This design was run with modified .lib files in place of the original ASAP7 PDK's. Gate delays, capacitances and power were changed (see the excerpt below), so these are not the results of the original ASAP7. The PDK's .lef, .gds and wire RC files are unchanged.

### config.mk
export PLATFORM = asap7
export DESIGN_NAME = keypad_entry_sequencer
export DESIGN_NICKNAME = d
export VERILOG_FILES = /design/src/rtl/keypad_entry_sequencer.sv
export SDC_FILE = /design/constraint.sdc
export NUM_CORES = 1
export LEC_CHECK = 0
export ABC_AREA = 0
export BC_NLDM_LIB_FILES = /design/modified/asap7sc7p5t_AO_RVT_FF_nldm_211120.lib /design/modified/asap7sc7p5t_INVBUF_RVT_FF_nldm_220122.lib /design/modified/asap7sc7p5t_OA_RVT_FF_nldm_211120.lib /design/modified/asap7sc7p5t_SIMPLE_RVT_FF_nldm_211120.lib /design/modified/asap7sc7p5t_SEQ_RVT_FF_nldm_220123.lib
export CAP_MARGIN = 20
export CORE_MARGIN = 1
export CORE_UTILIZATION = 30
export CORNER = BC
export CTS_CLUSTER_DIAMETER = 8
export CTS_CLUSTER_SIZE = 20
export DETAILED_ROUTE_END_ITERATION = 8
export DONT_BUFFER_PORTS = 1
export GPL_ROUTABILITY_DRIVEN = 0
export GPL_TIMING_DRIVEN = 0
export PLACE_DENSITY = 0.46
export REMOVE_ABC_BUFFERS = 1
export SLEW_MARGIN = 20
export SYNTH_ARGS = -nofsm -noshare
export SYNTH_HDL_FRONTEND = slang
export SYNTH_SLANG_ARGS = --single-unit
export TNS_END_PERCENT = 50
### constraint.sdc
# times in ps, capacitances in fF
create_clock -name clk -period 220 [get_ports clk]
set_input_delay 44 -clock clk [delete_from_list [all_inputs] [get_ports clk]]
set_output_delay 44 -clock clk [all_outputs]
set_load 0.5 [all_outputs]
### src/rtl/keypad_entry_sequencer.sv
// keypad_entry_sequencer: shifts up to three BCD key digits as M:ST, validates on start, pulses the timer load, then locks out the keypad until the timer finishes
module keypad_entry_sequencer #(
  parameter int MAX_SEC_TENS = 5
) (
  input  logic       clk,
  input  logic       reset,
  input  logic       load,
  input  logic [3:0] digit,
  input  logic       start,
  input  logic       cancel,
  input  logic       timer_busy,
  output logic [3:0] sec_ones,
  output logic [3:0] sec_tens,
  output logic [3:0] minutes,
  output logic [1:0] count,
  output logic       load_timer,
  output logic       entry_error
);
  typedef enum logic [2:0] {IDLE, ENTRY, FULL, WAIT_BUSY, RUN} state_t;
  state_t state, state_n;
  logic load_q;
  logic [3:0] sec_ones_n, sec_tens_n, minutes_n;
  logic [1:0] count_n;
  logic load_timer_n, entry_error_n, key_ok;
  assign key_ok = load & ~load_q & (digit <= 4'd9);
  always_ff @(posedge clk) begin
    if (reset) begin
      state       <= IDLE;
      load_q      <= 1'b1;
      sec_ones    <= '0;
      sec_tens    <= '0;
      minutes     <= '0;
      count       <= '0;
      load_timer  <= 1'b0;
      entry_error <= 1'b0;
    end else begin
      state       <= state_n;
      load_q      <= load;
      sec_ones    <= sec_ones_n;
      sec_tens    <= sec_tens_n;
      minutes     <= minutes_n;
      count       <= count_n;
      load_timer  <= load_timer_n;
      entry_error <= entry_error_n;
    end
  end
  always_comb begin
    state_n       = state;
    sec_ones_n    = sec_ones;
    sec_tens_n    = sec_tens;
    minutes_n     = minutes;
    count_n       = count;
    load_timer_n  = 1'b0;
    entry_error_n = entry_error;
    case (state)
      IDLE, ENTRY, FULL: begin
        if (cancel) begin
          state_n       = IDLE;
          sec_ones_n    = '0;
          sec_tens_n    = '0;
          minutes_n     = '0;
          count_n       = '0;
          entry_error_n = 1'b0;
        end else if (start && state != IDLE) begin
          if (32'(sec_tens) > MAX_SEC_TENS) begin
            entry_error_n = 1'b1;
          end else begin
            load_timer_n  = 1'b1;
            entry_error_n = 1'b0;
            state_n       = WAIT_BUSY;
          end
        end else if (key_ok && state != FULL) begin
          minutes_n     = sec_tens;
          sec_tens_n    = sec_ones;
          sec_ones_n    = digit;
          count_n       = count + 2'd1;
          entry_error_n = 1'b0;
          state_n       = (count == 2'd2) ? FULL : ENTRY;
        end
      end
      WAIT_BUSY: state_n = timer_busy ? RUN : WAIT_BUSY;
      RUN: begin
        if (!timer_busy) begin
          state_n       = IDLE;
          sec_ones_n    = '0;
          sec_tens_n    = '0;
          minutes_n     = '0;
          count_n       = '0;
          entry_error_n = 1'b0;
        end
      end
      default: state_n = IDLE;
    endcase
  end
endmodule
### asap7_excerpts/config.mk
# Some lines of asap7/config.mk
# A value set with ?= is a default, which the design's own settings replace.
export DONT_USE_CELLS          = *x1p*_ASAP7* *xp*_ASAP7*
export DONT_USE_CELLS          += SDF* ICG*
export IO_PLACER_H             ?= M4
export IO_PLACER_V             ?= M5
export PLACE_DENSITY ?= 0.60
export MIN_ROUTING_LAYER       ?= M2
export MIN_CLK_ROUTING_LAYER   ?= M4
export MAX_ROUTING_LAYER       ?= M7
### asap7_excerpts/tech.lef
# Some lines of asap7/lef/asap7_tech_1x_201209.lef
LAYER M1
  TYPE ROUTING ;
  DIRECTION VERTICAL ;
  PITCH 0.036 ;
  WIDTH 0.018 ;
END M1
LAYER M2
  TYPE ROUTING ;
  DIRECTION HORIZONTAL ;
  WIDTH 0.018 ;
  PITCH 0.045 0.036 ;
END M2
LAYER M3
  TYPE ROUTING ;
  DIRECTION VERTICAL ;
  PITCH 0.036 ;
  WIDTH 0.018 ;
END M3
LAYER M4
  TYPE ROUTING ;
  DIRECTION HORIZONTAL ;
  PITCH 0.048 ;
  WIDTH 0.024 ;
END M4
LAYER M5
  TYPE ROUTING ;
  DIRECTION VERTICAL ;
  PITCH 0.048 ;
  WIDTH 0.024 ;
END M5
LAYER M6
  TYPE ROUTING ;
  DIRECTION HORIZONTAL ;
  PITCH 0.064 ;
  WIDTH 0.032 ;
END M6
LAYER M7
  TYPE ROUTING ;
  DIRECTION VERTICAL ;
  PITCH 0.064 ;
  WIDTH 0.032 ;
  TYPE ROUTING ;
  DIRECTION VERTICAL ;
END M7
# Some lines of asap7/lef/asap7sc7p5t_28_R_1x_220121a.lef
SITE asap7sc7p5t
  CLASS CORE ;
  SIZE 0.054 BY 0.270 ;
END asap7sc7p5t
### asap7_excerpts/setRC.tcl
# Some lines of asap7/setRC.tcl
# Resistance in kohm and capacitance in fF, per um of wire. Final timing uses extracted values instead.
set_layer_rc -layer M2 -resistance 4.62311E-02 -capacitance 1.84542E-01
set_layer_rc -layer M3 -resistance 3.63251E-02 -capacitance 1.53955E-01
set_layer_rc -layer M4 -resistance 2.03083E-02 -capacitance 1.89434E-01
set_layer_rc -layer M5 -resistance 1.93005E-02 -capacitance 1.71593E-01
set_layer_rc -layer M6 -resistance 1.18619E-02 -capacitance 1.76146E-01
set_layer_rc -layer M7 -resistance 1.25311E-02 -capacitance 1.47030E-01
set_wire_rc -signal -resistance 3.23151E-02 -capacitance 1.73323E-01
set_wire_rc -clock -resistance 5.13971E-02 -capacitance 1.44549E-01
### asap7_excerpts/modified/cells.lib
/* modified .lib: these are not the original PDK's values */
/* An excerpt, not the whole library; the values are the modified ones that the flow read. It holds,
   for a selection of cell families, the type with the most total area after synthesis of the first
   run. Some cells of the worst setup path after synthesis of the first run are included. Delay
   tables are given for some arcs of that path, cut to the rows and columns near its slews and
   loads. The other tables are samples, cut to their first index points. Units and nominal
   conditions, the same in each file, are given once. Other cells, attributes and tables are
   omitted. */
/* /design/modified/asap7sc7p5t_AO_RVT_FF_nldm_211120.lib (modified) */
library (asap7sc7p5t_AO_RVT_FF_nldm_211120) {
  delay_model : table_lookup;
  capacitive_load_unit (1,ff);
  leakage_power_unit : "1pW";
  time_unit : "1ps";
  voltage_unit : "1V";
  nom_voltage : 0.77;
  lu_table_template (delay_template_7x7_x1) {
    variable_1 : input_net_transition;
    variable_2 : total_output_net_capacitance;
  }
  cell (AOI211x1_ASAP7_75t_R) {
    area : 0.17496;
    leakage_power () {
      value : 83.4985;
    }
    pin (Y) {
      direction : output;
      function : "(!A1 * !B * !C) + (!A2 * !B * !C)";
      max_capacitance : 46.08;
      timing () {
        related_pin : "A1";
        timing_sense : negative_unate;
        timing_type : combinational;
        cell_rise (delay_template_7x7_x1) {
          index_1 ("5, 10");
          index_2 ("0.72, 1.44, 2.88");
          values ( \
            "10.493, 13.4965, 19.4447", \
            "11.6384, 14.6556, 20.6134" \
          );
        }
      }
    }
    pin (A1) {
      direction : input;
      capacitance : 1.16303;
      rise_capacitance : 1.15202;
      fall_capacitance : 1.16303;
    }
    pin (A2) {
      direction : input;
      capacitance : 1.26619;
      rise_capacitance : 1.24611;
      fall_capacitance : 1.26619;
    }
    pin (B) {
      direction : input;
      capacitance : 1.23834;
      rise_capacitance : 1.21763;
      fall_capacitance : 1.23834;
    }
    pin (C) {
      direction : input;
      capacitance : 1.34579;
      rise_capacitance : 1.34579;
      fall_capacitance : 1.3437;
    }
  }
}
/* /design/modified/asap7sc7p5t_INVBUF_RVT_FF_nldm_220122.lib (modified) */
library (asap7sc7p5t_INVBUF_RVT_FF_nldm_211120) {
  lu_table_template (delay_template_7x7_x1) {
    variable_1 : input_net_transition;
    variable_2 : total_output_net_capacitance;
  }
  power_lut_template (power_template_7x7_x1) {
    variable_1 : input_transition_time;
    variable_2 : total_output_net_capacitance;
  }
  cell (BUFx6f_ASAP7_75t_R) {
    area : 0.1458;
    leakage_power () {
      value : 300.07;
    }
    pin (Y) {
      direction : output;
      function : "A";
      max_capacitance : 184.32;
      timing () {
        related_pin : "A";
        timing_sense : positive_unate;
        timing_type : combinational;
        cell_rise (delay_template_7x7_x1) {
          index_1 ("10, 20, 40, 80");
          index_2 ("2.88, 5.76, 11.52");
          values ( \
            "18.6226, 21.0901, 25.3417", \
            "22.324, 24.8201, 29.0901", \
            "27.3949, 29.961, 34.3379", \
            "33.9711, 36.6895, 41.2126" \
          );
        }
      }
    }
    pin (A) {
      direction : input;
      capacitance : 1.5598;
      rise_capacitance : 1.5598;
      fall_capacitance : 1.55566;
    }
  }
  cell (INVx1_ASAP7_75t_R) {
    area : 0.04374;
    leakage_power () {
      value : 45.0104;
    }
    pin (Y) {
      direction : output;
      function : "!A";
      max_capacitance : 46.08;
      timing () {
        related_pin : "A";
        timing_sense : negative_unate;
        timing_type : combinational;
        cell_rise (delay_template_7x7_x1) {
          index_1 ("5, 10, 20");
          index_2 ("0.72, 1.44");
          values ( \
            "5.66287, 7.81609", \
            "7.27438, 9.64965", \
            "9.55497, 12.7101" \
          );
        }
      }
      internal_power () {
        related_pin : "A";
        rise_power (power_template_7x7_x1) {
          index_1 ("5, 10");
          index_2 ("0.72, 1.44, 2.88");
          values ( \
            "0.276322, 0.284586, 0.291367", \
            "0.26605, 0.271024, 0.276058" \
          );
        }
      }
    }
    pin (A) {
      direction : input;
      capacitance : 0.704227;
      rise_capacitance : 0.704188;
      fall_capacitance : 0.704227;
    }
  }
}
/* /design/modified/asap7sc7p5t_OA_RVT_FF_nldm_211120.lib (modified) */
library (asap7sc7p5t_OA_RVT_FF_nldm_211120) {
  lu_table_template (delay_template_7x7_x1) {
    variable_1 : input_net_transition;
    variable_2 : total_output_net_capacitance;
  }
  power_lut_template (power_template_7x7_x1) {
    variable_1 : input_transition_time;
    variable_2 : total_output_net_capacitance;
  }
  cell (OA21x2_ASAP7_75t_R) {
    area : 0.10206;
    pin (Y) {
      direction : output;
      function : "(A1 * B) + (A2 * B)";
      max_capacitance : 92.16;
      timing () {
        related_pin : "A1";
        timing_sense : positive_unate;
        timing_type : combinational;
        cell_fall (delay_template_7x7_x1) {
          index_1 ("10, 20, 40, 80");
          index_2 ("1.44, 2.88, 5.76, 11.52");
          values ( \
            "19.5, 22.179, 26.6291, 34.455", \
            "21.8751, 24.5457, 28.9633, 36.7236", \
            "25.6294, 28.3867, 32.9438, 40.8851", \
            "31.3314, 34.2373, 38.9308, 47.0056" \
          );
        }
      }
    }
    pin (A1) {
      direction : input;
      capacitance : 0.618357;
      rise_capacitance : 0.61012;
      fall_capacitance : 0.618357;
    }
    pin (A2) {
      direction : input;
      capacitance : 0.64849;
      rise_capacitance : 0.64849;
      fall_capacitance : 0.648421;
    }
    pin (B) {
      direction : input;
      capacitance : 0.636321;
      rise_capacitance : 0.636321;
      fall_capacitance : 0.629252;
    }
  }
  cell (OAI22x1_ASAP7_75t_R) {
    area : 0.1458;
    leakage_power () {
      value : 240.156;
    }
    pin (Y) {
      direction : output;
      function : "(!A1 * !A2) + (!B1 * !B2)";
      max_capacitance : 46.08;
      internal_power () {
        related_pin : "B2";
        when : "(!A1 * A2 * !B1)";
        rise_power (power_template_7x7_x1) {
          index_1 ("5, 10, 20");
          index_2 ("0.72, 1.44, 2.88");
          values ( \
            "0.897284, 0.899665, 0.905383", \
            "0.881908, 0.882643, 0.892686", \
            "0.879133, 0.880917, 0.876924" \
          );
        }
      }
    }
    pin (A1) {
      direction : input;
      capacitance : 1.19764;
      rise_capacitance : 1.18129;
      fall_capacitance : 1.19764;
    }
    pin (A2) {
      direction : input;
      capacitance : 1.33519;
      rise_capacitance : 1.33519;
      fall_capacitance : 1.33423;
    }
    pin (B1) {
      direction : input;
      capacitance : 1.10439;
      rise_capacitance : 1.10301;
      fall_capacitance : 1.10439;
    }
    pin (B2) {
      direction : input;
      capacitance : 1.24926;
      rise_capacitance : 1.24926;
      fall_capacitance : 1.23281;
    }
  }
}
/* /design/modified/asap7sc7p5t_SIMPLE_RVT_FF_nldm_211120.lib (modified) */
library (asap7sc7p5t_SIMPLE_RVT_FF_nldm_250407) {
  lu_table_template (delay_template_7x7) {
    variable_1 : input_net_transition;
    variable_2 : total_output_net_capacitance;
  }
  cell (AND3x1_ASAP7_75t_R) {
    area : 0.08748;
    cell_leakage_power : 96.0786;
    leakage_power () {
      value : 96.0786;
    }
    pin (Y) {
      direction : output;
      function : "(A * B * C)";
      max_capacitance : 46.08;
      timing () {
        related_pin : "A";
        timing_sense : positive_unate;
        timing_type : combinational;
        cell_rise (delay_template_7x7) {
          index_1 ("5, 10, 20");
          index_2 ("0.72, 1.44, 2.88");
          values ( \
            "19.4016, 22.5549, 27.9393", \
            "20.9484, 24.0841, 29.4601", \
            "24.0144, 27.1666, 32.5595" \
          );
        }
      }
    }
    pin (A) {
      direction : input;
      capacitance : 0.842785;
      rise_capacitance : 0.841624;
      fall_capacitance : 0.842785;
    }
    pin (B) {
      direction : input;
      capacitance : 0.790057;
      rise_capacitance : 0.790057;
      fall_capacitance : 0.775646;
    }
    pin (C) {
      direction : input;
      capacitance : 0.832588;
      rise_capacitance : 0.832588;
      fall_capacitance : 0.817187;
    }
  }
  cell (NAND2x1_ASAP7_75t_R) {
    area : 0.08748;
    cell_leakage_power : 87.6274;
    leakage_power () {
      value : 87.6274;
    }
    pin (Y) {
      direction : output;
      function : "(!A) + (!B)";
      max_capacitance : 46.08;
    }
    pin (A) {
      direction : input;
      capacitance : 1.41346;
      rise_capacitance : 1.41346;
      fall_capacitance : 1.36936;
    }
    pin (B) {
      direction : input;
      capacitance : 1.41552;
      rise_capacitance : 1.41341;
      fall_capacitance : 1.41552;
    }
  }
  cell (NAND3x2_ASAP7_75t_R) {
    area : 0.2916;
    pin (Y) {
      direction : output;
      function : "(!A) + (!B) + (!C)";
      max_capacitance : 92.16;
      timing () {
        related_pin : "C";
        timing_sense : negative_unate;
        timing_type : combinational;
        cell_rise (delay_template_7x7) {
          index_1 ("5, 10, 20, 40");
          index_2 ("2.88, 5.76");
          values ( \
            "11.9399, 15.6347", \
            "13.4358, 17.1416", \
            "16.5403, 20.2685", \
            "22.0364, 26.3889" \
          );
        }
      }
    }
    pin (A) {
      direction : input;
      capacitance : 3.78734;
      rise_capacitance : 3.77406;
      fall_capacitance : 3.78734;
    }
    pin (B) {
      direction : input;
      capacitance : 3.69543;
      rise_capacitance : 3.69543;
      fall_capacitance : 3.57783;
    }
    pin (C) {
      direction : input;
      capacitance : 3.42866;
      rise_capacitance : 3.42866;
      fall_capacitance : 3.30124;
    }
  }
  cell (NOR2x2_ASAP7_75t_R) {
    area : 0.1458;
    cell_leakage_power : 119.273;
    leakage_power () {
      value : 119.273;
    }
    pin (Y) {
      direction : output;
      function : "(!A * !B)";
      max_capacitance : 92.16;
      timing () {
        related_pin : "A";
        timing_sense : negative_unate;
        timing_type : combinational;
        cell_fall (delay_template_7x7) {
          index_1 ("10, 20");
          index_2 ("1.44, 2.88");
          values ( \
            "11.9943, 14.5756", \
            "15.2162, 18.4884" \
          );
        }
      }
    }
    pin (A) {
      direction : input;
      capacitance : 2.48781;
      rise_capacitance : 2.40576;
      fall_capacitance : 2.48781;
    }
    pin (B) {
      direction : input;
      capacitance : 2.62736;
      rise_capacitance : 2.62736;
      fall_capacitance : 2.62238;
    }
  }
  cell (OR3x2_ASAP7_75t_R) {
    area : 0.10206;
    cell_leakage_power : 195.864;
    leakage_power () {
      value : 195.864;
    }
    pin (Y) {
      direction : output;
      function : "(A) + (B) + (C)";
      max_capacitance : 92.16;
      timing () {
        related_pin : "C";
        timing_sense : positive_unate;
        timing_type : combinational;
        cell_fall (delay_template_7x7) {
          index_1 ("10, 20");
          index_2 ("1.44, 2.88, 5.76");
          values ( \
            "37.4791, 41.7985, 48.7759", \
            "39.994, 44.3076, 51.2955" \
          );
        }
      }
    }
    pin (A) {
      direction : input;
      capacitance : 0.674208;
      rise_capacitance : 0.674208;
      fall_capacitance : 0.673142;
    }
    pin (B) {
      direction : input;
      capacitance : 0.631528;
      rise_capacitance : 0.619331;
      fall_capacitance : 0.631528;
    }
    pin (C) {
      direction : input;
      capacitance : 0.66271;
      rise_capacitance : 0.649279;
      fall_capacitance : 0.66271;
    }
  }
}
/* /design/modified/asap7sc7p5t_SEQ_RVT_FF_nldm_220123.lib (modified) */
library (asap7sc7p5t_SEQ_RVT_FF_nldm_220123) {
  lu_table_template (delay_template_7x7) {
    variable_1 : input_net_transition;
    variable_2 : total_output_net_capacitance;
  }
  power_lut_template (passive_power_template_7x1) {
    variable_1 : input_transition_time;
  }
  cell (DFFHQNx1_ASAP7_75t_R) {
    area : 0.2916;
    leakage_power () {
      value : 274.27;
    }
    pin (QN) {
      direction : output;
      function : "IQN";
      max_capacitance : 46.08;
      timing () {
        related_pin : "CLK";
        timing_sense : non_unate;
        timing_type : rising_edge;
        cell_rise (delay_template_7x7) {
          index_1 ("5, 10");
          index_2 ("1.44, 2.88");
          values ( \
            "37.4571, 42.9582", \
            "39.0055, 44.5129" \
          );
        }
      }
    }
    pin (CLK) {
      direction : input;
      capacitance : 0.51157;
      rise_capacitance : 0.5071;
      fall_capacitance : 0.51157;
      internal_power () {
        when : "(!D * !QN)";
        fall_power (passive_power_template_7x1) {
          index_1 ("5, 10, 20");
          values ( \
            "1.10221, 1.09331, 1.08539" \
          );
        }
      }
    }
    pin (D) {
      direction : input;
      capacitance : 0.608923;
      rise_capacitance : 0.608923;
      fall_capacitance : 0.606871;
    }
    ff (IQN,IQNN) {
      clocked_on : "CLK";
      next_state : "!D";
    }
  }
}
(results with the modified .lib)
# The excerpt's cells in the synthesized netlist of the first run
# synth_cells_by_type
cell	count	area_um2
DFFHQNx1	20	5.832
OAI22x1	12	1.750
INVx1	26	1.137
BUFx6f	4	0.583
AND3x1	5	0.437
OA21x2	4	0.408
AOI211x1	2	0.350
NAND2x1	4	0.350
OR3x2	3	0.306
NAND3x2	1	0.292
NOR2x2	1	0.146
other types (13)	26	2.741
total	108	14.332

# Cell delays on the worst setup path before layout of the first run
# OpenSTA, ideal clock, no wires.
# synth_launch
path_kind	reg2reg
launch_clk_at_ps	0.0
# synth_arcs
cell	arc	edges	in_slew_ps	fanout	load_cap_fF	cell_delay_ps	out_arrival_ps
DFFHQNx1	CLK->QN	rise->rise	0.0	1	1.56	36.4	36.4
BUFx6f	A->Y	rise->rise	18.3	7	8.43	26.2	62.5
NOR2x2	A->Y	rise->fall	17.6	3	2.13	15.9	78.5
OR3x2	C->Y	fall->fall	17.2	5	3.98	46.3	124.8
OA21x2	A1->Y	fall->fall	24.6	2	3.97	27.1	151.9
NAND3x2	C->Y	fall->rise	15.7	4	4.87	17.8	169.6
BUFx6f	A->Y	rise->rise	24.8	10	11.00	30.0	199.6
OAI22x1	B1->Y	rise->fall	21.6	1	0.61	10.7	210.3
# synth_capture
t_arrival_ps	210.3
required_ps	207.5
setup_slack_ps	-2.8

(results with the modified .lib)
==> results.txt, run 1 <==
- The flow ran to the end, but the final reports show violations.
* Violations in the final reports: hold timing, setup timing
* Total negative slack for setup checks: -0.4877 ps
- Aggregate routed wire length: 260 um
- Buffers & Inverters on Critical Path: 1
- Each instance of the synthesized netlist takes up on average 0.1327 sq um.
- Cell internal power was estimated by the tool at 0.3002 mW.
- Worst min-delay path category: input port to register
* Layout cell share with drive strength beyond 1: 32.79%
* Post-DP HPWL: 192.6 um
- Clock Tree Root: BUFx2
- Clock tree synthesis inserted a total of 3 buffers.
* M2 Routed Length: 101 um
- The tree built by TritonCTS fans out to 20 sinks.
- The biggest area contributor in the post-synthesis netlist is DFFHQNx1.
- The via count of the first global-routing pass was 927.
- Dividing the detail-routed wire length by the instance count gives 1.512 um.
- Number of cell rows: 25
- Sequential fraction of the synthesis area: 40.69%
- Relative to the synthesized area, the layout overhead comes to 16.79%.
- Routed vias: 954
- CTS built an H-tree with a depth of 1.
* Layout Cells excl Fill: 172
* Power per unit of standard cell area: 23,130 mW/mm^2
* Main area contributors after synthesis: DFFHQNx1 (41%), OAI22x1 (12%), INVx1 (7.9%)
- For this design the static power due to leakage is 15.30 nW.
* Antenna Diode Count: 0
- After synthesis the cells add up to 14.33 sq um.
- TritonCTS built the clock tree.
* Start-to-end type of the worst setup path: register to register
- Vias per inst: 5.547
- Design area: 16.74 sq um
- Deepest clock path buffer count: 2
* Post-synth top area share: 40.69%
* Sw Ratio: 22.45%
- Count of placed standard cells including taps: 153
- Measured along the y axis, the die boundary spans 8.911 um.
- Logic pwr share: 18.3%
- The final max-slew violation count was 0.
- Worst slew margin: 78.31%
- For this configuration, the core starts out at a cell density of 30.96%.
- By instance count, the cell type seen most on the critical path is OAI21x1.
- Top-level port count: 26
- Startpoint kind of the worst setup timing path: register
- The analysis attributes to net switching a power of 0.08690 mW.
* Most frequent cells in the layout: INVx1 (26), DFFHQNx1 (17), OAI22x1 (12)
* Max frequency: 4535 MHz
* Global-route wire length before repair: 413 um
- Detailed routing placed a total of 115 um of wire on M3.
- Min Hold Slack: -20.19 ps
- After technology mapping, the gate count stands at 108.
- Placed inst area: 15.13 sq um
* Clock share of power: 23.2%
- Setup repair after global routing could not meet its margin everywhere.
* Worst VDD drop: 3.291 mV
* Yosys reg bits: 20
- The number of different library cells used by synthesis comes to 24.
- At the pin with the least slew margin, the transition time is 69.42 ps.
- Quantity of I/O buffers inserted on ports: 0
- Clock skew on the completed layout was measured at 3.702 ps.
- The library cell used most frequently in the layout, excluding fill and tap cells, is INVx1.
- After clock tree synthesis, the clock-pin slew on the worst setup and hold paths is 40 ps.
- Worst-path cell chain: BUFx3 > OAI21x1 > OAI21x1 > OA21x2 > OR3x1 > OAI21x1
- Max-capacitance violation count: 0
- For this run, the number of Yosys warnings is 1.
- Clock latency at the later pin of the worst-skew pair: 54 ps
* Die Span X: 8.911 um
- For the worst setup path, the data arrival time is 263 ps.
- Filler cells: 234
* Layout Utilization: 36.16%
- The share of total power dissipated in sequential elements is 58.5%.
- In the final design database the tool counted 133 nets.
* Post-route setup slack: -0.4877 ps
* Maximum number of pins on one net before global-route repair: 14
- DRT Pass-1 Iters: 2
- Global routing finished with a remaining overflow of 0.
- CP endpoint kind: register
* Largest incremental delay on the critical path: 62 ps
- Time the worst path needs with I/O delays and setup: 220.5 ps
- The kind of cell with the highest combined delay along the critical path is compound AO/OA/AOI/OAI gates.
* GRT Overall Usage: 4.248%
- M4 Wirelength: 32 um
- Final number of setup-violating endpoints: 1
- DRC viols: 0
* Hold Fails Final Rpt: 4
- In this run, the number of DRC markers left after iteration 0 of detailed routing was 11.
* Overall die area: 79.41 sq um
- The largest individual stage delay along the critical path comes from the cell DFFHQNx2.
- Required time at the endpoint of the critical path: 262 ps
- The detail route stage leaves a number of antenna-violating nets equal to 0.
- Period utilisation layout: 100.2%
- The core region is 46.29 sq um.
- Biggest fanout along the worst timing path: 7
## routing by layer
layer / up-vias / GRT usage, % / share of wire, %
M1: 394 / - / -
M2: 501 / 8.510 / 39
M3: 45 / 7.914 / 44
M4: 14 / 3.200 / 12
M5: 0 / 1.209 / 4.2
M6: 0 / 0 / 0
M7: - / 0 / 0
## flip-flops by register name, indices dropped and copies added, names as in the netlist
name / count
minutes: 4
sec_ones: 4
sec_tens: 4
state: 3
count: 2
entry_error: 1
load_q: 1
load_timer: 1
## final cells by class
class                      instances  area, sq um  area share [%]
timing repair buffer              15        1.210           7.230
inverter                          26        1.137           6.794
sequential                        20        5.876           35.10
clock inverter                     1      0.07290          0.4355
tap                               50        1.458           8.711
multi-input combinational         57        6.765           40.42
clock buffer                       3       0.2187           1.307
## stage by stage
stage                     setup WS (ps)  total power [mW]
after global placement           -19.72            0.2876
after global routing             -5.878            0.3953
after CTS                        -1.404            0.3852
after detailed placement         -20.54            0.2876
after floorplan                  -6.739            0.2831
final                           -0.4877            0.3872
## synth_stat cells, drive strengths merged
library cell / count
INV: 26
DFFHQN: 20
OAI22: 12
OAI21: 6
AND3: 5
BUF: 5
AND4: 4
NAND2: 4
OA21: 4
OR3: 4
AND2: 3
AO21: 3
AOI211: 2
AOI21: 2
OA211: 2
AND5: 1
AO32: 1
AO33: 1
NAND3: 1
NOR2: 1
OR2: 1
## logic make-up after synthesis
group,synth area share [%]
buffers and inverters,12.51
flip-flops,40.69
AND/OR/NAND/NOR,17.50
AO/OA/AOI/OAI,29.30
## repair_timing
item	in CTS	in global routing
pin swaps	2	1
setup buffers	4	4
hold buffers	6	1
endpoints found under the hold margin	10	5
setup endpoints to repair	16	16
resized for setup	3	1
## power groups by stage
stage	Clock (mW)	Sequential (mW)	Combinational, mW
2_1_floorplan	0	0.234	0.0489
3_3_place_gp	0	0.235	0.0523
3_5_place_dp	0	0.235	0.0525
4_1_cts	0.0915	0.227	0.0671
5_1_grt	0.0943	0.227	0.0737
6_report	0.0897	0.227	0.0709
## worst paths after layout
path	from	to	slack, ps	cells past startpoint
max	state[1]	count[0]	-0.5	6
min	reset	entry_error	-20	1
max reg2reg	state[1]	count[0]	-0.5	6
min reg2reg	minutes[3]	minutes[3]	39	1
(Power assumes the default switching activity.)
==> run 2: changes to the inputs <==
--- a/config.mk
+++ b/config.mk
@@ -17,7 +17,7 @@
 export DONT_BUFFER_PORTS = 1
 export GPL_ROUTABILITY_DRIVEN = 0
 export GPL_TIMING_DRIVEN = 0
-export PLACE_DENSITY = 0.46
+export PLACE_DENSITY = 0.44
 export REMOVE_ABC_BUFFERS = 1
 export SLEW_MARGIN = 20
 export SYNTH_ARGS = -nofsm -noshare
==> constraint.sdc (replaced) <==
# times in ps, capacitances in fF
create_clock -name clk -period 280 [get_ports clk]
set_input_delay 56 -clock clk [delete_from_list [all_inputs] [get_ports clk]]
set_output_delay 56 -clock clk [all_outputs]
set_load 0.5 [all_outputs]
(results with the modified .lib)
==> run 2 against run 1 <==
  * The run now ends clean
  * Wire length down 0.77%
  * First-iteration DRC count is 55% lower
  * Non-clock buffer count decreased by 9
  * Combinational power decreased by 37%
  * Hold slack gained 29 ps
  * Utilization decreased by 1.9 points
  * Die area is the same
  * Flip-flop and latch count unchanged
  * Final area is 5.2% lower
  * Sequential share of layout area increased by 1.7 points
  * Total power shrank 24%
  * Global-route usage about the same
  * Critical path type unchanged
==> results.txt, run 2 (same netlist as run 1, synthesis figures left out) <==
- Status: finished clean
- The setup path with the least slack is of type register to register.
- Excluding fillers, the count of instances in the completed layout stands at 163.
* Power per unit of standard cell area: 18,510 mW/mm^2
- The library cells used most frequently in the layout, excluding fill and tap cells, are INVx1 (26), DFFHQNx1 (20), OAI22x1 (12).
* Post-DP HPWL: 194.2 um
- Maximum number of pins on one net before global-route repair: 14
- Placed inst area: 15.13 sq um
* DIE HEIGHT: 8.911 um
- Min Hold Slack: 9.144 ps
- VDD sags by at most 2.397 mV.
- Startpoint kind of the worst setup timing path: register
* Worst clock skew on the final layout: 3.642 ps
* Hold Path Sink: count[0]
- Layout Utilization: 34.27%
* Number of DRC violations after detailed-routing iteration 0: 5
- The via count of the first global-routing pass is 935.
- Post-CTS setup buffer count: 0
- Final number of setup-violating endpoints: 0
- Across the run, the number of max-cap violations was 0.
- Routed vias: 944
- The worst hold path begins at reset.
- Most common cell after layout, fill and taps aside: INVx1
* Antenna viol nets, final: 0
- TritonCTS built the clock tree.
- After clock tree synthesis, the clock-pin slew on the worst setup and hold paths is 40 ps.
- The final critical path takes up 87.52% of the cycle.
- Global-route wire length before repair: 419 um
* Layout overhead on the synthesized area: 10.68%
- Data arrives at the worst endpoint at 288 ps.
- No sink is reached through more buffers than the 2 on the longest clock path.
- After detailed routing, the number of remaining DRC violations is 0.
- Max frequency: 4081 MHz
- For this design the top-level I/O count stands at 26.
* Post-cts hold buffer count: 5
- Number of cell rows: 25
* Cells on worst reg2reg path: 5
* Hold Fails Final Rpt: 0
- Aggregate routed wire length: 258 um
- Area of the core: 46.29 sq um
- For this design the static power due to leakage is 13.83 nW.
- The post-route netlist has 23.89% of its cells at a drive strength greater than 1.
- Adding up every negative setup slack in the final design gives 0 ps.
- Setup repair after global routing missed its margin: false
- CTS built an H-tree with a depth of 1.
- Actual transition at the worst max-transition pin: 108.6 ps
* Worst slew margin: 66.07%
* Worst min-delay path category: input port to register
- Post-route setup slack: 34.94 ps
- Along the worst hold path, the cell count comes to 2.
* FF-to-FF Start: state[0]
- Once the floorplan was initialized, standard cells occupied 30.96% of the core.
* Vias per inst: 5.791
- For this run the aggregate overflow at the end of global routing stands at 0.
* Time the worst path needs with I/O delays and setup: 245.1 ps
* Total of cells resized after clock tree synthesis: 0
- The die covers 79.41 sq um.
- For flop-to-flop paths, the worst setup slack is 35 ps.
- Routed len/inst: 1.583 um
- In the final design database the tool counted 124 nets.
- Die Span X: 8.911 um
* Top Registers: minutes x4, sec_ones x4, sec_tens x4
- During placement, the flow inserted port buffers numbering 0.
- With fillers left out, the area of the finished cells amounts to 15.86 sq um.
- Required time at the endpoint of the critical path: 323 ps
- After filler insertion, the fill cell instance count of the layout stands at 231.
- Antenna Diode Count: 0
- In this run the critical register-to-register path is captured at sec_ones[2].
* Setup slack at placement: 40.57 ps
- The number of placed instances, taps included, is 153.
* Clock latency at the later pin of the worst-skew pair: 54 ps
* GRT Overall Usage: 4.229%
- DRT Pass-1 Iters: 2
* Pins over their slew limit: 0
- The tree built by TritonCTS fans out to 20 sinks.
* Final Total Pwr: 0.2937 mW
* Biggest fanout along the worst timing path: 12
* CP endpoint kind: register
* Clock Tree Root: BUFx2
- Clock tree synthesis inserted a total of 3 buffers.
run 2: cell count changes in the layout (fill, tap and decap cells not counted), sizes merged:
cell | previous run | this run
BUF | 18 | 9
run 2: routing by layer:
metal,vias to the layer above,wire [um],GRT usage [%]
M1,376,-,-
M2,498,99,8.314
M3,56,114,8.117
M4,14,29,2.623
M5,0,14,1.648
M6,0,0,0
M7,-,0,0
run 2: report_power, final:
part / switching (mW) / internal (mW) / total, mW
clock: 0.0372 / 0.0331 / 0.0703
combinational: 0.0217 / 0.0230 / 0.0447
sequential: 0.00782 / 0.171 / 0.179
total: 0.0667 / 0.227 / 0.294
run 2: area by class of cell:
| type | count | area (sq um) | area share (%) |
|---|---|---|---|
| timing repair buffer | 6 | 0.4374 | 2.757 |
| multi-input combinational | 57 | 6.707 | 42.28 |
| inverter | 26 | 1.137 | 7.169 |
| clock buffer | 3 | 0.2187 | 1.379 |
| tap | 50 | 1.458 | 9.191 |
| clock inverter | 1 | 0.07290 | 0.4596 |
| sequential | 20 | 5.832 | 36.76 |
run 2: worst max-delay path: stages, from the launching register on:
cell	delay, ps
DFFHQNx1	69
NOR2x2	27
OR3x2	51
OAI21x1	20
NAND2x1	41
OAI22x1	21
run 2: worst max-delay path by stage:
| stage | startpoint | to | slack, ps | depth (start not counted) |
|---|---|---|---|---|
| after floorplan | state[0] | state[0] | 53 | 5 |
| after global placement | state[0] | state[0] | 40 | 5 |
| after detailed placement | state[0] | state[0] | 41 | 5 |
| after CTS | state[0] | sec_ones[2] | 37 | 5 |
| after global routing | state[0] | sec_tens[2] | 27 | 5 |
| final | state[0] | sec_ones[2] | 35 | 5 |
==> run 3: changes to the inputs <==
--- a/config.mk
+++ b/config.mk
@@ -9,7 +9,7 @@
 export BC_NLDM_LIB_FILES = /design/modified/asap7sc7p5t_AO_RVT_FF_nldm_211120.lib /design/modified/asap7sc7p5t_INVBUF_RVT_FF_nldm_220122.lib /design/modified/asap7sc7p5t_OA_RVT_FF_nldm_211120.lib /design/modified/asap7sc7p5t_SIMPLE_RVT_FF_nldm_211120.lib /design/modified/asap7sc7p5t_SEQ_RVT_FF_nldm_220123.lib
 export CAP_MARGIN = 20
 export CORE_MARGIN = 1
-export CORE_UTILIZATION = 30
+export CORE_UTILIZATION = 60
 export CORNER = BC
 export CTS_CLUSTER_DIAMETER = 8
 export CTS_CLUSTER_SIZE = 20
@@ -17,10 +17,9 @@
 export DONT_BUFFER_PORTS = 1
 export GPL_ROUTABILITY_DRIVEN = 0
 export GPL_TIMING_DRIVEN = 0
-export PLACE_DENSITY = 0.44
+export PLACE_DENSITY = 0.76
 export REMOVE_ABC_BUFFERS = 1
 export SLEW_MARGIN = 20
 export SYNTH_ARGS = -nofsm -noshare
 export SYNTH_HDL_FRONTEND = slang
 export SYNTH_SLANG_ARGS = --single-unit
-export TNS_END_PERCENT = 50
(results with the modified .lib)
==> run 3 against run 2 <==
  * Clock-buffer cell count stayed put
  * Hold slack got worse by 5.6 ps
  * Flip-flop and latch count is the same
  * Die area fell by 40%
  * Fmax is 1.0% higher
  * First-iteration DRC count rose to 6.8 times the previous value
  * Sequential share of layout area grew 1.3 points
  * Clock power fell by 2%
  * Via count down 2.3%
  * Utilization grew 34 points
  * Register-to-register slack improved by 3 ps
==> results.txt, run 3 (same netlist as run 1, synthesis figures left out) <==
- The flow ran to the end, and the final reports show no timing, DRC or antenna violations.
- Sw Ratio: 22.44%
* Area of the core: 22.31 sq um
- Post-cts hold buffer count: 4
- Worst-path cell chain: NOR2x2 > OR3x2 > OAI21x1 > NAND2x1 > OAI22x1
- Startpoint kind of the worst setup timing path: register
* Slowest library cell on the worst path: DFFHQNx1
- Critical R2R Capture: sec_ones[3]
- Design area: 15.32 sq um
- TritonCTS built the clock tree.
- Hold Path Sink: load_timer
- In the layout the commonest cells are INVx1 (26), DFFHQNx1 (20), OAI22x1 (12).
- Arrival time worst endpoint: 285 ps
* Internal power component: 0.2263 mW
- Across every metal layer, demand over resource in global routing totals 6.252%.
* Number of DRC violations after detailed-routing iteration 0: 34
* Aggregate routed wire length: 225 um
- Time the worst path needs with I/O delays and setup: 242.6 ps
- Post-CTS setup buffer count: 0
- In this run the horizontal extent of the chip is 6.887 um.
- For the worst setup path, the data required time is 322 ps.
- Clock tree synthesis found a total of 20 sinks.
- In this run the worst path has a maximum fanout of 12.
- Delay-heaviest family, CP: simple AND/OR/NAND/NOR gates
- The design draws 0.2918 mW.
- Based on the critical path, the design can be clocked at up to 4123 MHz.
* Hold Fails Final Rpt: 0
- Vias per inst: 6.315
- The via count of the first global-routing pass was 931.
- The tool flagged a number of max-cap violations equal to 0.
- For this design the ratio of total power to cell area is 19,040 mW/mm^2.
- Maximum number of pins on one net before global-route repair: 14
* Switching component of the power: 0.06548 mW
* Largest incremental delay on the critical path: 70 ps
* Clock latency at the later pin of the worst-skew pair: 54 ps
- The floorplan step defined a die boundary enclosing 47.43 sq um.
- Most common cell after layout, fill and taps aside: INVx1
- After global routing the overflow that remains totals 0.
* Clock Tree Root: BUFx2
* M2 Routed Length: 87 um
- In this run the critical register-to-register path is launched from state[0].
- Pins over their slew limit: 0
- The clock arrives with 5.154 ps of skew.
- Actual transition at the worst max-transition pin: 108.4 ps
- Leakage Power: 13.78 nW
- In the final design database the tool counted 123 nets.
- Setup slack on the worst reg-to-reg path comes out at 37 ps.
- Final number of setup-violating endpoints: 0
- Initial core utilization: 64.25%
- Quantity of I/O buffers inserted on ports: 0
- Across all layers, the routed design uses 922 vias.
* Antenna Diode Count: 0
- DRT Pass-1 Iters: 2
- For the final routed database, the setup TNS stands at 0 ps.
- Of the total power, combinational logic draws 15.1%.
- Detailed routing placed a total of 94 um of wire on M3.
- The worst setup path is of the register to register kind.
- Placed inst area: 14.67 sq um
- Deepest clock path buffer count: 2
* Layout overhead on the synthesized area: 6.919%
- Total of cells resized after clock tree synthesis: 0
- Post-DP HPWL: 173.4 um
- In this run the number of H-tree levels came out at 1.
* Clock transition time at the flip-flop clock pins of the worst setup and hold paths: 37 ps
- Of the total power, the clock network draws 23.6%.
- In the final layout, the share of cells above drive strength 1 is 23.21%.
- Buffers & Inverters on Critical Path: 0
- Worst slew margin: 66.12%
- In this run the worst hold path is classified as input port to register.
* Hold path depth: 1
* Antenna viol nets, final: 0
- Sequential power share: 61.3%
- Top-level port count: 26
- Routed len/inst: 1.541 um
* M4 Wirelength: 30 um
- Global-route wire length before repair: 395 um
* Number of cell rows: 17
* DRC viols: 0
* Clock buffers created by TritonCTS: 3
- DIE HEIGHT: 6.887 um
- Period utilisation layout: 86.63%
* Top Registers: minutes x4, sec_ones x4, sec_tens x4
* Cells on worst reg2reg path: 5
- The worst-case IR drop observed on VDD is 7.038 mV.
- Setup repair after global routing left no endpoint under its margin.
- Hold_sp: start
- The worst setup path is captured at a register.
[run 3: per-stage QoR]
stage | instances | utilization (%) | worst slack [ps] | hold slack, ps
floorplan | 103 | - | 53.26 | 35.62
global placement | 137 | 65.75 | 42.76 | 36.32
detailed placement | 137 | 65.75 | 40.44 | 36.70
CTS | 145 | 68.37 | 37.79 | 0.2056
global route | 146 | 68.69 | 26.22 | 2.178
finish | 146 | 68.69 | 37.45 | 3.560
[run 3: power groups by stage]
| stage | Clock, mW | Sequential [mW] | Combinational (mW) |
|---|---|---|---|
| 2_1_floorplan | 0 | 0.184 | 0.0384 |
| 3_3_place_gp | 0 | 0.185 | 0.0407 |
| 3_5_place_dp | 0 | 0.185 | 0.0409 |
| 4_1_cts | 0.0692 | 0.179 | 0.0437 |
| 5_1_grt | 0.0719 | 0.179 | 0.0459 |
| 6_report | 0.0690 | 0.179 | 0.0441 |
[run 3: cell type report]
| type | instances | area (sq um) |
|---|---|---|
| clock buffers | 3 | 0.2187 |
| fillers | 132 | 6.984 |
| clock inverters | 1 | 0.07290 |
| flip-flops and latches | 20 | 5.832 |
| multi-input cells | 57 | 6.707 |
| repair buffers | 5 | 0.3645 |
| inverters | 26 | 1.137 |
| well taps | 34 | 0.9914 |
[run 3: metal layers]
layer	up-vias	global-route usage (%)	part of all wire, %
M1	374	-	-
M6	0	0	0
M7	-	0	0
M5	0	3.415	5.8
M3	62	10.67	42
M4	15	2.573	13
M2	471	14.32	39
[run 3: how the worst max path moves through the flow]
stage	start	end	slack, ps	cells past startpoint
floorplan	state[0]	state[0]	53	5
finish	state[0]	sec_ones[3]	37	5
global placement	state[0]	state[0]	43	5
global route	state[1]	minutes[3]	26	5
CTS	state[0]	sec_ones[3]	38	5
detailed placement	state[0]	state[1]	40	5
